File: src/rtl/load_store_unit_if.sv
// ============================================================================
// Module      : load_store_unit_if
// Description : Core-side request/response and data-memory port bundle for
//               the sub-word load/store adapter.
// Revision    : 1.0 - initial release
// ============================================================================
`default_nettype none

interface load_store_unit_if;
    logic        req;
    logic        we;
    logic [2:0]  funct3;
    logic [31:0] addr;
    logic [31:0] wdata;
    logic        busy;
    logic        done;
    logic        err;
    logic [31:0] rdata;
    logic [31:0] mem_A;
    logic        mem_WE;
    logic [31:0] mem_WD;
    logic [31:0] mem_RD;

    // Core plus memory side: issues requests and supplies read data.
    modport master (
        output req, we, funct3, addr, wdata, mem_RD,
        input  busy, done, err, rdata, mem_A, mem_WE, mem_WD
    );

    modport slave (
        input  req, we, funct3, addr, wdata, mem_RD,
        output busy, done, err, rdata, mem_A, mem_WE, mem_WD
    );
endinterface

`default_nettype wire

File: src/rtl/load_store_unit.sv
// ============================================================================
// Module      : load_store_unit
// Description : RV32I sub-word load/store adapter onto a word-wide memory
//               without byte enables (extension on loads, RMW for SB/SH).
// Revision    : 1.0 - initial release
// ============================================================================
`default_nettype none

module load_store_unit (
    input  wire logic         CLK,
    input  wire logic         rst,
    load_store_unit_if.slave  bus
);
    typedef enum logic [1:0] {
        S_IDLE   = 2'd0,
        S_ACCESS = 2'd1,
        S_WRITE  = 2'd2,
        S_RESP   = 2'd3
    } state_t;

    localparam logic [2:0] c_F3_B  = 3'b000;
    localparam logic [2:0] c_F3_H  = 3'b001;
    localparam logic [2:0] c_F3_W  = 3'b010;
    localparam logic [2:0] c_F3_BU = 3'b100;
    localparam logic [2:0] c_F3_HU = 3'b101;

    state_t      state_q,  state_d;
    logic        we_q,     we_d;
    logic [2:0]  funct3_q, funct3_d;
    logic [31:0] addr_q,   addr_d;
    logic [31:0] wdata_q,  wdata_d;
    logic        err_q,    err_d;
    logic [31:0] rdata_q,  rdata_d;
    logic [31:0] merge_q,  merge_d;

    logic        w_illegal;
    logic        w_misaligned;
    logic [7:0]  w_byte;
    logic [15:0] w_half;
    logic [31:0] w_load;
    logic [31:0] w_merge;
    logic        w_mem_we;
    logic [31:0] w_mem_wd;

    // Request checks look at the live bus inputs, since they decide the
    // IDLE transition in the same cycle the request is latched.
    always_comb begin
        w_illegal    = 1'b0;
        w_misaligned = 1'b0;
        if (bus.we) begin
            w_illegal = !(bus.funct3 == c_F3_B || bus.funct3 == c_F3_H ||
                          bus.funct3 == c_F3_W);
        end else begin
            w_illegal = !(bus.funct3 == c_F3_B  || bus.funct3 == c_F3_H  ||
                          bus.funct3 == c_F3_W  || bus.funct3 == c_F3_BU ||
                          bus.funct3 == c_F3_HU);
        end
        case (bus.funct3)
            c_F3_H, c_F3_HU: w_misaligned = bus.addr[0];
            c_F3_W:          w_misaligned = |bus.addr[1:0];
            default:         w_misaligned = 1'b0;
        endcase
    end

    always_comb begin
        case (addr_q[1:0])
            2'd0:    w_byte = bus.mem_RD[7:0];
            2'd1:    w_byte = bus.mem_RD[15:8];
            2'd2:    w_byte = bus.mem_RD[23:16];
            default: w_byte = bus.mem_RD[31:24];
        endcase
        w_half = addr_q[1] ? bus.mem_RD[31:16] : bus.mem_RD[15:0];
        case (funct3_q)
            c_F3_B:  w_load = {{24{w_byte[7]}}, w_byte};
            c_F3_BU: w_load = {24'd0, w_byte};
            c_F3_H:  w_load = {{16{w_half[15]}}, w_half};
            c_F3_HU: w_load = {16'd0, w_half};
            default: w_load = bus.mem_RD;
        endcase
    end

    // Only the addressed lane is replaced; the rest of the word comes from
    // the current memory contents.
    always_comb begin
        w_merge = bus.mem_RD;
        if (funct3_q == c_F3_H) begin
            if (addr_q[1]) w_merge[31:16] = wdata_q[15:0];
            else           w_merge[15:0]  = wdata_q[15:0];
        end else begin
            case (addr_q[1:0])
                2'd0:    w_merge[7:0]   = wdata_q[7:0];
                2'd1:    w_merge[15:8]  = wdata_q[7:0];
                2'd2:    w_merge[23:16] = wdata_q[7:0];
                default: w_merge[31:24] = wdata_q[7:0];
            endcase
        end
    end

    always_comb begin
        state_d  = state_q;
        we_d     = we_q;
        funct3_d = funct3_q;
        addr_d   = addr_q;
        wdata_d  = wdata_q;
        err_d    = err_q;
        rdata_d  = rdata_q;
        merge_d  = merge_q;
        w_mem_we = 1'b0;
        w_mem_wd = wdata_q;
        case (state_q)
            S_IDLE: begin
                if (bus.req) begin
                    we_d     = bus.we;
                    funct3_d = bus.funct3;
                    addr_d   = bus.addr;
                    wdata_d  = bus.wdata;
                    err_d    = w_illegal | w_misaligned;
                    state_d  = (w_illegal | w_misaligned) ? S_RESP : S_ACCESS;
                end
            end
            S_ACCESS: begin
                if (!we_q) begin
                    rdata_d = w_load;
                    state_d = S_RESP;
                end else if (funct3_q == c_F3_W) begin
                    w_mem_we = 1'b1;
                    w_mem_wd = wdata_q;
                    state_d  = S_RESP;
                end else begin
                    merge_d = w_merge;
                    state_d = S_WRITE;
                end
            end
            S_WRITE: begin
                w_mem_we = 1'b1;
                w_mem_wd = merge_q;
                state_d  = S_RESP;
            end
            default: begin
                state_d = S_IDLE;
            end
        endcase
    end

    always_ff @(posedge CLK) begin
        if (rst) begin
            state_q  <= S_IDLE;
            we_q     <= 1'b0;
            funct3_q <= 3'd0;
            addr_q   <= 32'd0;
            wdata_q  <= 32'd0;
            err_q    <= 1'b0;
            rdata_q  <= 32'd0;
            merge_q  <= 32'd0;
        end else begin
            state_q  <= state_d;
            we_q     <= we_d;
            funct3_q <= funct3_d;
            addr_q   <= addr_d;
            wdata_q  <= wdata_d;
            err_q    <= err_d;
            rdata_q  <= rdata_d;
            merge_q  <= merge_d;
        end
    end

    assign bus.busy   = (state_q != S_IDLE);
    assign bus.done   = (state_q == S_RESP);
    assign bus.err    = (state_q == S_RESP) & err_q;
    assign bus.rdata  = rdata_q;
    assign bus.mem_A  = {2'b00, addr_q[31:2]};
    // Gating with rst kills a pending RMW write in the reset cycle itself.
    assign bus.mem_WE = w_mem_we & ~rst;
    assign bus.mem_WD = w_mem_wd;

endmodule

`default_nettype wire

File: src/flat_wrapper.sv
// flat-port wrapper written by rule: the top's interface ports become plain ports
module load_store_unit_flat 
  (CLK, rst, bus_req, bus_we, bus_funct3, bus_addr, bus_wdata, bus_mem_RD, bus_busy, bus_done, bus_err, bus_rdata, bus_mem_A, bus_mem_WE, bus_mem_WD);
  load_store_unit_if bus_i ();
  input  wire logic CLK;
  input  wire logic rst;
  input wire logic [$bits(bus_i.req)-1:0] bus_req;
  input wire logic [$bits(bus_i.we)-1:0] bus_we;
  input wire logic [$bits(bus_i.funct3)-1:0] bus_funct3;
  input wire logic [$bits(bus_i.addr)-1:0] bus_addr;
  input wire logic [$bits(bus_i.wdata)-1:0] bus_wdata;
  input wire logic [$bits(bus_i.mem_RD)-1:0] bus_mem_RD;
  output wire logic [$bits(bus_i.busy)-1:0] bus_busy;
  output wire logic [$bits(bus_i.done)-1:0] bus_done;
  output wire logic [$bits(bus_i.err)-1:0] bus_err;
  output wire logic [$bits(bus_i.rdata)-1:0] bus_rdata;
  output wire logic [$bits(bus_i.mem_A)-1:0] bus_mem_A;
  output wire logic [$bits(bus_i.mem_WE)-1:0] bus_mem_WE;
  output wire logic [$bits(bus_i.mem_WD)-1:0] bus_mem_WD;
  assign bus_i.req = bus_req;
  assign bus_i.we = bus_we;
  assign bus_i.funct3 = bus_funct3;
  assign bus_i.addr = bus_addr;
  assign bus_i.wdata = bus_wdata;
  assign bus_i.mem_RD = bus_mem_RD;
  assign bus_busy = bus_i.busy;
  assign bus_done = bus_i.done;
  assign bus_err = bus_i.err;
  assign bus_rdata = bus_i.rdata;
  assign bus_mem_A = bus_i.mem_A;
  assign bus_mem_WE = bus_i.mem_WE;
  assign bus_mem_WD = bus_i.mem_WD;
  load_store_unit u_core (.CLK(CLK), .rst(rst), .bus(bus_i));
endmodule
File: config.mk
export PLATFORM = ihp-sg13g2
export DESIGN_NAME = load_store_unit_flat
export DESIGN_NICKNAME = d
export VERILOG_FILES = /design/src/rtl/load_store_unit_if.sv /design/src/rtl/load_store_unit.sv /design/src/flat_wrapper.sv
export SDC_FILE = /design/constraint.sdc
export NUM_CORES = 1
export LEC_CHECK = 0
export BUFFER_PORTS_ARGS = -buffer_cell sg13g2_buf_2
export CAP_MARGIN = 20
export CELL_PAD_IN_SITES_DETAIL_PLACEMENT = 1
export CELL_PAD_IN_SITES_GLOBAL_PLACEMENT = 2
export CORE_ASPECT_RATIO = 2
export CORE_UTILIZATION = 30
export CTS_BUF_LIST = sg13g2_buf_16
export DETAILED_ROUTE_END_ITERATION = 7
export GPL_TIMING_DRIVEN = 0
export PLACE_DENSITY_LB_ADDON = 0.1
export SYNTH_ARGS = -nofsm -noshare
export SYNTH_HDL_FRONTEND = slang
export SYNTH_SLANG_ARGS = --single-unit
File: constraint.sdc
create_clock -name CLK -period 1.2 [get_ports CLK]
set_clock_uncertainty 0.1 [all_clocks]
set_input_delay 0.24 -clock CLK [delete_from_list [all_inputs] [get_ports CLK]]
set_output_delay 0.24 -clock CLK [all_outputs]
set_load 0.005 [all_outputs]
==> flow_metrics.py, run 1 <==
metrics = {
    "clock_network": {
        "clk_latency_ns": 0.30,
        "clock-sinks": 135,
        "cts_buffers": 49,
        "clockBufferDepth": 3,
        "cts_max_level": 5,
        "cts_tree": "built",
        "root_buffer": "buf_16",
        "path_clk_slew_ns": 0.02,
    },
    "worst_setup_path": {
        "path_class": "reg2out",
        "critPathRequiredTime_ns": 0.86,
        "critPathBufInv": 6,
        "worstSetupEndpointType": "primary output",
        "crit_arrival_ns": 1.22,
        "path_max_fanout": 8,
        "max_stage_delay_ns": 0.18,
        "path_common_cell": "buf_16",
        "regToRegStartpoint": "u_core.funct3_q[1]$_SDFFE_PP0P_",
        "cp_top_family": "buffers and inverters",
        "critPathSlowestCell": "dfrbpq_2",
        "cp_cell_sequence": "inv_2 -> nand2_2 -> buf_8 -> buf_16 -> buf_16 -> buf_16 -> o21ai_1 -> buf_2",
        "critPathLaunchType": "flop",
        "crit_start": "u_core.state_q[0]$_SDFFE_PP0P_",
    },
    "detailed_routing": {
        "avgRoutedWirePerCell_um": 34.84,
        "ant_nets": 0,
        "drt_iter0_markers": 533,
        "wl_mm": 50.31,
        "routed-via-count": 8299,
        "drc_errors": 0,
        "vias_per_cell": 5.747,
        "dr.pass1.iters": 5,
    },
    "place": {
        "dp_hpwl_mm": 39.61,
        "gp_congestion": 0.5300,
        "place_ws_ns": -0.9267,
        "port_buffers": 199,
    },
    "sta": {
        "setup_viol": 111,
        "fin_tns_setup_ns": -23.04,
        "fin_crit_ns": 1.563,
        "max_freq_mhz": 639.9,
        "rsz0062_at_grt": "true",
        "timing.final.crit_share_pct": 130.2,
        "maxSlewViolCount": 0,
        "fanout_violations": 1,
        "maxSlewHeadroom_pct": 88.94,
        "finalHoldViolations": 0,
        "timing_worst_slew_pin_value_ns": 0.2774,
        "setup_ws_ns": -0.3628,
    },
    "yosys": {
        "synthesis.area_mm2": 0.01352,
        "synthDominantAreaCellType": "dfrbpq_1",
        "synth_area_leaders": "dfrbpq_1, nand2_1, a221oi_1, a21oi_1, o21ai_1",
        "ys_top_cells_by_count": "nand2_1, dfrbpq_1, a21oi_1, a221oi_1, buf_1",
        "syn_inst": 863,
        "ys_ff_latch": 135,
        "synth.distinct_cells": 31,
        "avgSynthCellArea_um2": 15.67,
        "yosysSeqAreaShare_pct": 48.90,
        "synth_flop_cell": "dfrbpq_1",
        "synth.most_common_cell": "nand2_1",
        "yosys_warnings": 1,
        "synth_top_area_share_pct": 48.90,
    },
    "grt": {
        "grt_pass1_wl_mm": 70.60,
        "grt_pass1_vias": 8720,
        "grt-ovfl-total": 0,
        "antenna_found_initial": 0,
        "grt_max_degree": 17,
        "grt_usage_pct": 10.77,
    },
    "final_layout": {
        "final_nets": 1542,
        "area_growth_pct": 73.14,
        "drive_gt1_share_pct": 34.49,
        "antenna_cells": 0,
        "nFillCells": 2929,
    },
    "floorplan": {
        "num_rows": 79,
        "dieArea_mm2": 0.06207,
        "well_tap_count": 0,
        "fp.dieW_um": 185.1,
        "core_area_mm2": 0.04472,
        "num_io_pins": 203,
        "fp.dieH_um": 335.3,
        "initial_utilization_pct": 30.24,
    },
    "run_status": {
        "violations": "max-fanout violations, negative setup slack",
        "outcome": "finished with violations",
    },
    "power_and_ir_drop": {
        "p_total_mw": 17.47,
        "p_int_mw": 14.00,
        "p_clk_share_pct": 45.9,
        "power_density_mw_per_mm2": 746.0,
        "ir_worst_vdd_v": 0.01073,
        "p_leak_nw": 1444,
        "combPwrFrac_pct": 16.0,
        "p_sw_share_pct": 19.86,
        "p_sw_mw": 3.469,
        "seqPwrFrac_pct": 38.1,
    },
    "run": {
        "cap_violations": 0,
    },
    "worst_hold_path": {
        "hold_class": "in2reg",
        "worstHoldStart": "bus_wdata[4]",
    },
}
==> tightest hold or removal path, delay by kind of cell <==
kind                   cells  cell delay [ns]
AO/OA/AOI/OAI              1             0.04
AND/OR/NAND/NOR            1             0.03
buffers and inverters      1             0.06
==> what timing repair did <==
action | CTS | global route
pin swaps | 69 | 48
endpoints found under the setup margin | 163 | 159
hold buffers | 59 | 2
setup buffers | 48 | 25
cloned | 0 | 0
resized for setup | 279 | 123
endpoints found under the hold margin | 59 | 2
==> cell type report <==
class                      count  area, µm²  share of cell area [%]
tie                          137      994.3                   4.246
clock inverter                 7      38.10                  0.1627
buffer                       102       1720                   7.345
inverter                      70      388.3                   1.658
clock buffer                  49       2223                   9.492
sequential                   135       6623                   28.28
multi-input combinational    547       5730                   24.47
timing repair buffer         397       5701                   24.35
==> routing by layer <==
metal | vias up | global-route usage, % | wire, µm
Metal1 | 4106 | - | -
Metal2 | 3850 | 28.65 | 27440
Metal3 | 341 | 13.94 | 18380
Metal4 | 2 | 2.120 | 4475
Metal5 | - | 0 | 12
==> metrics by stage <==
stage | hold WS (ns) | utilization, % | std cells | cell area [µm²]
2_1_floorplan | 0.1755 | - | 998 | 14500
3_3_place_gp | 0.1834 | 36.47 | 1197 | 16310
3_5_place_dp | 0.1884 | 37.54 | 1263 | 16790
4_1_cts | 0.001707 | 50.05 | 1422 | 22380
5_1_grt | 0.0008572 | 52.36 | 1444 | 23420
6_report | 0.01952 | 52.36 | 1444 | 23420
==> final timing paths <==
check,end,slack [ns],depth (start not counted)
min,u_core.wdata_q[4]$_SDFFE_PP0P_,0.02,3
max reg2reg,u_core.merge_q[19]$_SDFFE_PP0P_,-0.30,11
min reg2reg,u_core.addr_q[11]$_SDFFE_PP0P_,0.19,2
max,bus_mem_WD[8],-0.36,8
==> kinds of logic (layout without fill, tap and decap cells) <==
| logic type | after synthesis | in the layout | synth area share [%] |
|---|---|---|---|
| AOI/OAI and AO/OA | 275 | 275 | 22.91 |
| and+or+nand+nor | 255 | 255 | 14.66 |
| buffers and inverters | 179 | 625 | 10.84 |
| DFF | 135 | 135 | 48.90 |
| muxes | 17 | 17 | 2.576 |
| other | 2 | 137 | 0.1073 |
==> power groups by stage <==
stage | Clock [mW] | Combinational, mW | Sequential, mW
floorplan | 0 | 0.873 | 6.65
global placement | 0 | 1.58 | 6.68
detailed placement | 0 | 1.72 | 6.69
CTS | 8.13 | 2.45 | 6.65
global route | 8.36 | 3.00 | 6.68
finish | 8.02 | 2.79 | 6.65
==> flip-flops by register name, indices dropped and copies added (netlist names) <==
signal and count:
u_core.we_q 1, u_core.state_q 2, u_core.merge_q 32, u_core.err_q 1
u_core.addr_q 32, u_core.funct3_q 3, u_core.bus.rdata 32, u_core.wdata_q 32
==> placed cells by master (no fill, tap or decap) <==
cell type,n
o21ai_1,58
and2_1,18
a21o_1,11
a221oi_1,81
buf_16,89
tielo,2
tiehi,135
mux2_2,2
nand2_2,39
or2_1,1
inv_1,73
nor2b_2,2
dfrbpq_1,130
a21oi_2,40
nor3_1,2
nand3b_1,1
dlygate4sd3_1,61
nor3_2,1
mux4_1,2
and2_2,2
nand2_1,152
dfrbpq_2,5
nand2b_1,10
nor4_1,1
nor2b_1,18
nor2_1,1
nand4_1,1
inv_2,4
buf_4,11
buf_1,90
a22oi_1,23
a21oi_1,62
nor2_2,6
buf_8,76
mux2_1,13
buf_2,221
Power figures use the tool's default switching activity.
==> inputs of run 2 (changes only) <==
Settings changed: ABC_AREA set to 1.
==> flow_metrics.py, run 2 <==
metrics = {
    "detailed_routing": {
        "wl_mm": 54.70,
        "drt_iter0_markers": 599,
        "ant_nets": 0,
        "dr.pass1.iters": 5,
        "vias_per_cell": 5.705,
        "drc_errors": 0,
        "avgRoutedWirePerCell_um": 35.06,
        "routed-via-count": 8900,
    },
    "sta": {
        "maxSlewHeadroom_pct": 85.54,
        "timing_worst_slew_pin_value_ns": 0.3626,
        "fanout_violations": 1,
        "rsz0062_at_grt": "true",
        "timing.final.crit_share_pct": 123.5,
        "finalHoldViolations": 0,
        "hold_ws_ns": 0.01684,
        "setup_viol": 164,
        "max_freq_mhz": 674.6,
        "setup_ws_ns": -0.2823,
        "maxSlewViolCount": 0,
        "fin_crit_ns": 1.482,
    },
    "place": {
        "dp_hpwl_mm": 43.14,
        "gp_congestion": 0.5522,
        "place_ws_ns": -1.101,
        "port_buffers": 199,
        "place_area_mm2": 0.01689,
    },
    "final_layout": {
        "area_growth_pct": 79.11,
        "antenna_cells": 0,
        "drive_gt1_share_pct": 38.97,
        "mostFrequentLayoutCells": "buf_2, o21ai_1, tiehi",
        "mostFrequentLayoutCell": "buf_2",
        "final_nets": 1658,
        "fin_area_mm2": 0.02441,
        "nFillCells": 2986,
    },
    "floorplan": {
        "fp.dieH_um": 336.4,
        "core_area_mm2": 0.04486,
        "num_rows": 79,
        "num_io_pins": 203,
        "well_tap_count": 0,
        "initial_utilization_pct": 30.38,
        "fp.dieW_um": 185.7,
        "dieArea_mm2": 0.06248,
    },
    "worst_setup_path": {
        "r2r_slack_ns": -0.27,
        "regToRegStartpoint": "u_core.state_q[0]$_SDFFE_PP0P_",
        "critPathRequiredTime_ns": 0.86,
        "path_max_fanout": 6,
        "crit_start": "u_core.state_q[0]$_SDFFE_PP0P_",
        "worstSetupEndpointType": "primary output",
        "critPathLaunchType": "flop",
        "crit_arrival_ns": 1.14,
        "path_class": "reg2out",
    },
    "power_and_ir_drop": {
        "ir_worst_vdd_v": 0.02354,
        "p_leak_nw": 1386,
        "p_total_mw": 18.94,
        "power_density_mw_per_mm2": 775.9,
    },
    "clock_network": {
        "clock-sinks": 135,
        "cts_buffers": 49,
        "clk_latency_ns": 0.30,
        "cts_max_level": 5,
        "root_buffer": "buf_16",
        "path_clk_slew_ns": 0.02,
        "clockBufferDepth": 3,
        "cts_tree": "built",
    },
    "yosys": {
        "syn_inst": 953,
        "yosysSeqAreaShare_pct": 48.53,
        "ys_ff_latch": 135,
        "synthDominantAreaCellType": "dfrbpq_1",
        "synth_top_area_share_pct": 48.53,
        "synth_flop_cell": "dfrbpq_1",
        "avgSynthCellArea_um2": 14.30,
        "synthesis.area_mm2": 0.01363,
        "synth.distinct_cells": 28,
        "yosys_warnings": 1,
        "synth_area_leaders": "dfrbpq_1, a21oi_1, o21ai_1, nand2_1, inv_1",
        "ys_top_cells_by_count": "a21oi_1, o21ai_1, dfrbpq_1, inv_1, nand2_1",
        "synth.most_common_cell": "a21oi_1",
    },
    "grt": {
        "antenna_found_initial": 0,
        "grt_pass1_vias": 8645,
        "grt_pass1_wl_mm": 73.62,
        "grt-ovfl-total": 0,
        "grt_usage_pct": 11.41,
        "grt_max_degree": 17,
    },
    "run_status": {
        "violations": "max-fanout violations, negative setup slack",
        "outcome": "finished with violations",
    },
    "worst_hold_path": {
        "hold_class": "in2reg",
        "worstHoldStart": "bus_addr[16]",
    },
    "run": {
        "cap_violations": 0,
    },
}
[run 2: cell count changes after synthesis, sizes merged, moves of 18 or more]
cell and delta:
a21oi +96, a221oi -71, and2 -20, inv +40, nand2 -87, nor2 +57, nor3 +18, o21ai +79
[run 2: repair_timing]
action / in CTS / in global routing
hold endpoints to repair: 34 / 9
setup endpoints to repair: 165 / 170
cloned: 0 / 0
pin swaps: 40 / 70
gates resized for setup: 349 / 188
setup buffers: 70 / 60
hold buffers: 34 / 9
[run 2: layout make-up]
class	instances	area (µm²)	area share, %
sequential	135	6624	27.14
multi-input combinational	607	6216	25.47
timing repair buffer	424	5986	24.52
clock buffer	49	2223	9.106
buffer	91	1637	6.705
tie	137	994.3	4.073
inverter	110	691.3	2.832
clock inverter	7	38.10	0.1561
[run 2: cells by family (layout without fill, tap and decap cells)]
| kind of cell | count (synthesis) | after routing | share of synthesized area (%) |
|---|---|---|---|
| compound gates | 352 | 352 | 23.92 |
| simple gates | 245 | 245 | 15.04 |
| buf+inv | 209 | 681 | 11.09 |
| flops | 135 | 135 | 48.53 |
| mux | 9 | 9 | 1.198 |
| other cells | 2 | 137 | 0.1065 |
| xor+xnor | 1 | 1 | 0.1065 |
[run 2: metal layers]
metal | vias to the layer above | routed length [µm] | global-route usage [%]
Metal5 | - | 0 | 0
Metal4 | 0 | 4259 | 1.289
Metal3 | 361 | 19110 | 13.90
Metal2 | 4204 | 31330 | 32.36
Metal1 | 4335 | - | -
[run 2: power by group]
group	switching (mW)	internal, mW	total (mW)
clock network	2.08	5.92	8.01
logic	1.91	2.17	4.09
registers	0.165	6.68	6.84
total	4.16	14.8	18.9
[run 2: worst paths after layout]
path	endpoint	cells after the start
setup / recovery	bus_mem_WD[20]	7
hold / removal	u_core.addr_q[16]$_SDFFE_PP0P_	3
setup reg to reg	u_core.state_q[1]$_SDFFE_PP0P_	16
hold reg to reg	u_core.wdata_q[27]$_SDFFE_PP0P_	2
[run 2: worst max-delay path, cell delays in order (launching register included)]
cell and delay [ns]:
dfrbpq_2 0.20, inv_4 0.03, nand2_2 0.05, buf_8 0.08, buf_16 0.08, buf_1 0.13, mux2_1 0.19, buf_2 0.09
[run 2: metrics by stage]
step | std cells | utilization (%) | TNS, ns
detailed placement | 1352 | 37.64 | -106.32
CTS | 1507 | 49.97 | -21.82
global placement | 1287 | 36.59 | -38.08
finish | 1560 | 54.41 | -23.66
global route | 1560 | 54.41 | -40.17
floorplan | 1088 | - | -0.1622
==> inputs of run 3 (changes only) <==
Settings changed: CORE_MARGIN set to 24, RECOVER_POWER set to 50.
==> flow_metrics.py, run 3 (synthesis gave the netlist of run 2 again) <==
metrics = {
    "run_status": {
        "outcome": "finished with violations",
        "violations": "max-fanout violations, negative setup slack",
    },
    "worst_setup_path": {
        "critPathRequiredTime_ns": 1.26,
        "cp_top_family": "buffers and inverters",
        "cp_cell_sequence": "buf_8 -> inv_8 -> buf_16 -> buf_16 -> buf_16 -> buf_16 -> buf_16 -> nand2_2 -> nand2_2 -> a221oi_1 -> a21oi_1",
        "max_stage_delay_ns": 0.34,
        "regToRegStartpoint": "u_core.addr_q[1]$_SDFFE_PP0P_",
        "worstSetupEndpointType": "flop",
        "critPathLaunchType": "flop",
        "r2r-end": "u_core.bus.rdata[13]$_SDFFE_PP0P_",
        "path_class": "reg2reg",
        "path_max_fanout": 4,
        "path_common_cell": "buf_16",
        "crit_arrival_ns": 1.51,
        "critPathBufInv": 7,
        "r2r_slack_ns": -0.26,
        "critPathSlowestCell": "a221oi_1",
        "reg2reg_depth": 11,
    },
    "place": {
        "place_area_mm2": 0.01689,
        "port_buffers": 199,
        "gp_congestion": 0.5382,
        "place_ws_ns": -1.094,
        "dp_hpwl_mm": 44.39,
        "dp_cells": 1352,
    },
    "final_layout": {
        "instances_no_fill": 1533,
        "nFillCells": 2985,
        "mostFrequentLayoutCell": "buf_2",
        "final_core_util_pct": 53.02,
        "antenna_cells": 0,
        "area_growth_pct": 74.54,
        "mostFrequentLayoutCells": "buf_2, o21ai_1, a21oi_1, tiehi, dfrbpq_1",
        "drive_gt1_share_pct": 38.16,
        "fin_area_mm2": 0.02379,
        "final_nets": 1631,
    },
    "floorplan": {
        "fp.dieH_um": 349.4,
        "num_rows": 79,
        "num_io_pins": 203,
        "core_area_mm2": 0.04486,
        "initial_utilization_pct": 30.38,
        "well_tap_count": 0,
        "fp.dieW_um": 198.7,
        "dieArea_mm2": 0.06943,
    },
    "worst_hold_path": {
        "hold_class": "in2reg",
        "worstHoldStart": "bus_addr[20]",
        "min_to": "u_core.addr_q[20]$_SDFFE_PP0P_",
        "hold_depth": 3,
    },
    "sta": {
        "fanout_violations": 1,
        "fin_crit_ns": 1.457,
        "rsz0062_at_grt": "true",
        "fin_tns_setup_ns": -18.63,
        "setup_ws_ns": -0.2568,
        "setup_viol": 149,
        "hold_ws_ns": 0.02820,
        "timing.final.crit_share_pct": 121.4,
        "maxSlewHeadroom_pct": 84.07,
        "timing_worst_slew_pin_value_ns": 0.3994,
        "maxSlewViolCount": 0,
        "finalHoldViolations": 0,
        "max_freq_mhz": 686.4,
    },
    "grt": {
        "grt_pass1_vias": 8948,
        "antenna_found_initial": 0,
        "grt_pass1_wl_mm": 76.41,
        "grt_usage_pct": 10.68,
        "grt-ovfl-total": 0,
        "grt_max_degree": 17,
    },
    "detailed_routing": {
        "wl_mm": 55.45,
        "drt_iter0_markers": 709,
        "routed-via-count": 8711,
        "drc_errors": 0,
        "vias_per_cell": 5.682,
        "ant_nets": 0,
        "avgRoutedWirePerCell_um": 36.17,
        "dr.pass1.iters": 5,
    },
    "clock_network": {
        "cts_tree": "built",
        "clockBufferDepth": 3,
        "clock-sinks": 135,
        "root_buffer": "buf_16",
        "path_clk_slew_ns": 0.02,
        "cts_max_level": 5,
        "cts_buffers": 49,
        "clk_latency_ns": 0.30,
    },
    "power_and_ir_drop": {
        "power_density_mw_per_mm2": 784.3,
        "p_int_mw": 14.57,
        "seqPwrFrac_pct": 36.7,
        "combPwrFrac_pct": 20.6,
        "p_sw_share_pct": 21.88,
        "p_total_mw": 18.66,
        "ir_worst_vdd_v": 0.01050,
        "p_leak_nw": 1419,
        "p_sw_mw": 4.081,
        "p_clk_share_pct": 42.8,
    },
    "run": {
        "cap_violations": 0,
    },
}
-- run 3: worst max path at each step --
stage / start / slack [ns] / cells after the start / end
2_1_floorplan: u_core.addr_q[0]$_SDFFE_PP0P_ / -0.02 / 13 / u_core.bus.rdata[23]$_SDFFE_PP0P_
3_3_place_gp: u_core.state_q[0]$_SDFFE_PP0P_ / -0.44 / 7 / bus_mem_WD[9]
3_5_place_dp: rst / -1.09 / 11 / u_core.wdata_q[12]$_SDFFE_PP0P_
4_1_cts: u_core.state_q[0]$_SDFFE_PP0P_ / -0.31 / 9 / bus_mem_WD[9]
5_1_grt: u_core.state_q[0]$_SDFFE_PP0P_ / -0.34 / 9 / bus_mem_WD[9]
6_report: u_core.addr_q[1]$_SDFFE_PP0P_ / -0.26 / 11 / u_core.bus.rdata[13]$_SDFFE_PP0P_
-- run 3: worst register-to-register path, stage delays in order, from the launching register on --
cell and delay (ns):
dfrbpq_1 0.18, buf_8 0.10, inv_8 0.03, buf_16 0.07, buf_16 0.07, buf_16 0.07, buf_16 0.07, buf_16 0.07
nand2_2 0.04, nand2_2 0.05, a221oi_1 0.34, a21oi_1 0.13
-- run 3: final cells by class --
type / instances / area [µm²] / share of cell area [%]
multi-input cells: 607 / 6180 / 25.98
plain buffers: 96 / 1540 / 6.476
inverters: 110 / 664.1 / 2.792
tie cells: 137 / 994.3 / 4.180
clock inverters: 7 / 38.10 / 0.1602
clock buffers: 49 / 2223 / 9.344
flip-flops and latches: 135 / 6623 / 27.84
repair buffers: 392 / 5525 / 23.23
-- run 3: repair_timing --
| item | CTS | global route |
|---|---|---|
| setup buffers | 67 | 27 |
| hold endpoints to repair | 39 | 6 |
| hold buffers | 39 | 6 |
| resized for setup | 385 | 110 |
| pin swaps | 58 | 46 |
| cloned | 0 | 0 |
| setup endpoints to repair | 167 | 166 |
-- run 3: power groups by stage --
stage                     Clock (mW)  Sequential (mW)  Combinational [mW]
final                           7.98             6.84                3.84
after global routing            8.28             6.87                4.13
after CTS                       8.06             6.84                3.51
after detailed placement           0             6.87                2.44
after global placement             0             6.86                2.25
after floorplan                    0             6.82                1.21
-- run 3: routing by layer --
| metal | wire length (µm) | share of wire (%) | global-route usage (%) |
|---|---|---|---|
| Metal3 | 20120 | 36 | 13.57 |
| Metal4 | 4257 | 7.7 | 2.086 |
| Metal2 | 31070 | 56 | 28.93 |
| Metal5 | 2 | 0.0036 | 0 |
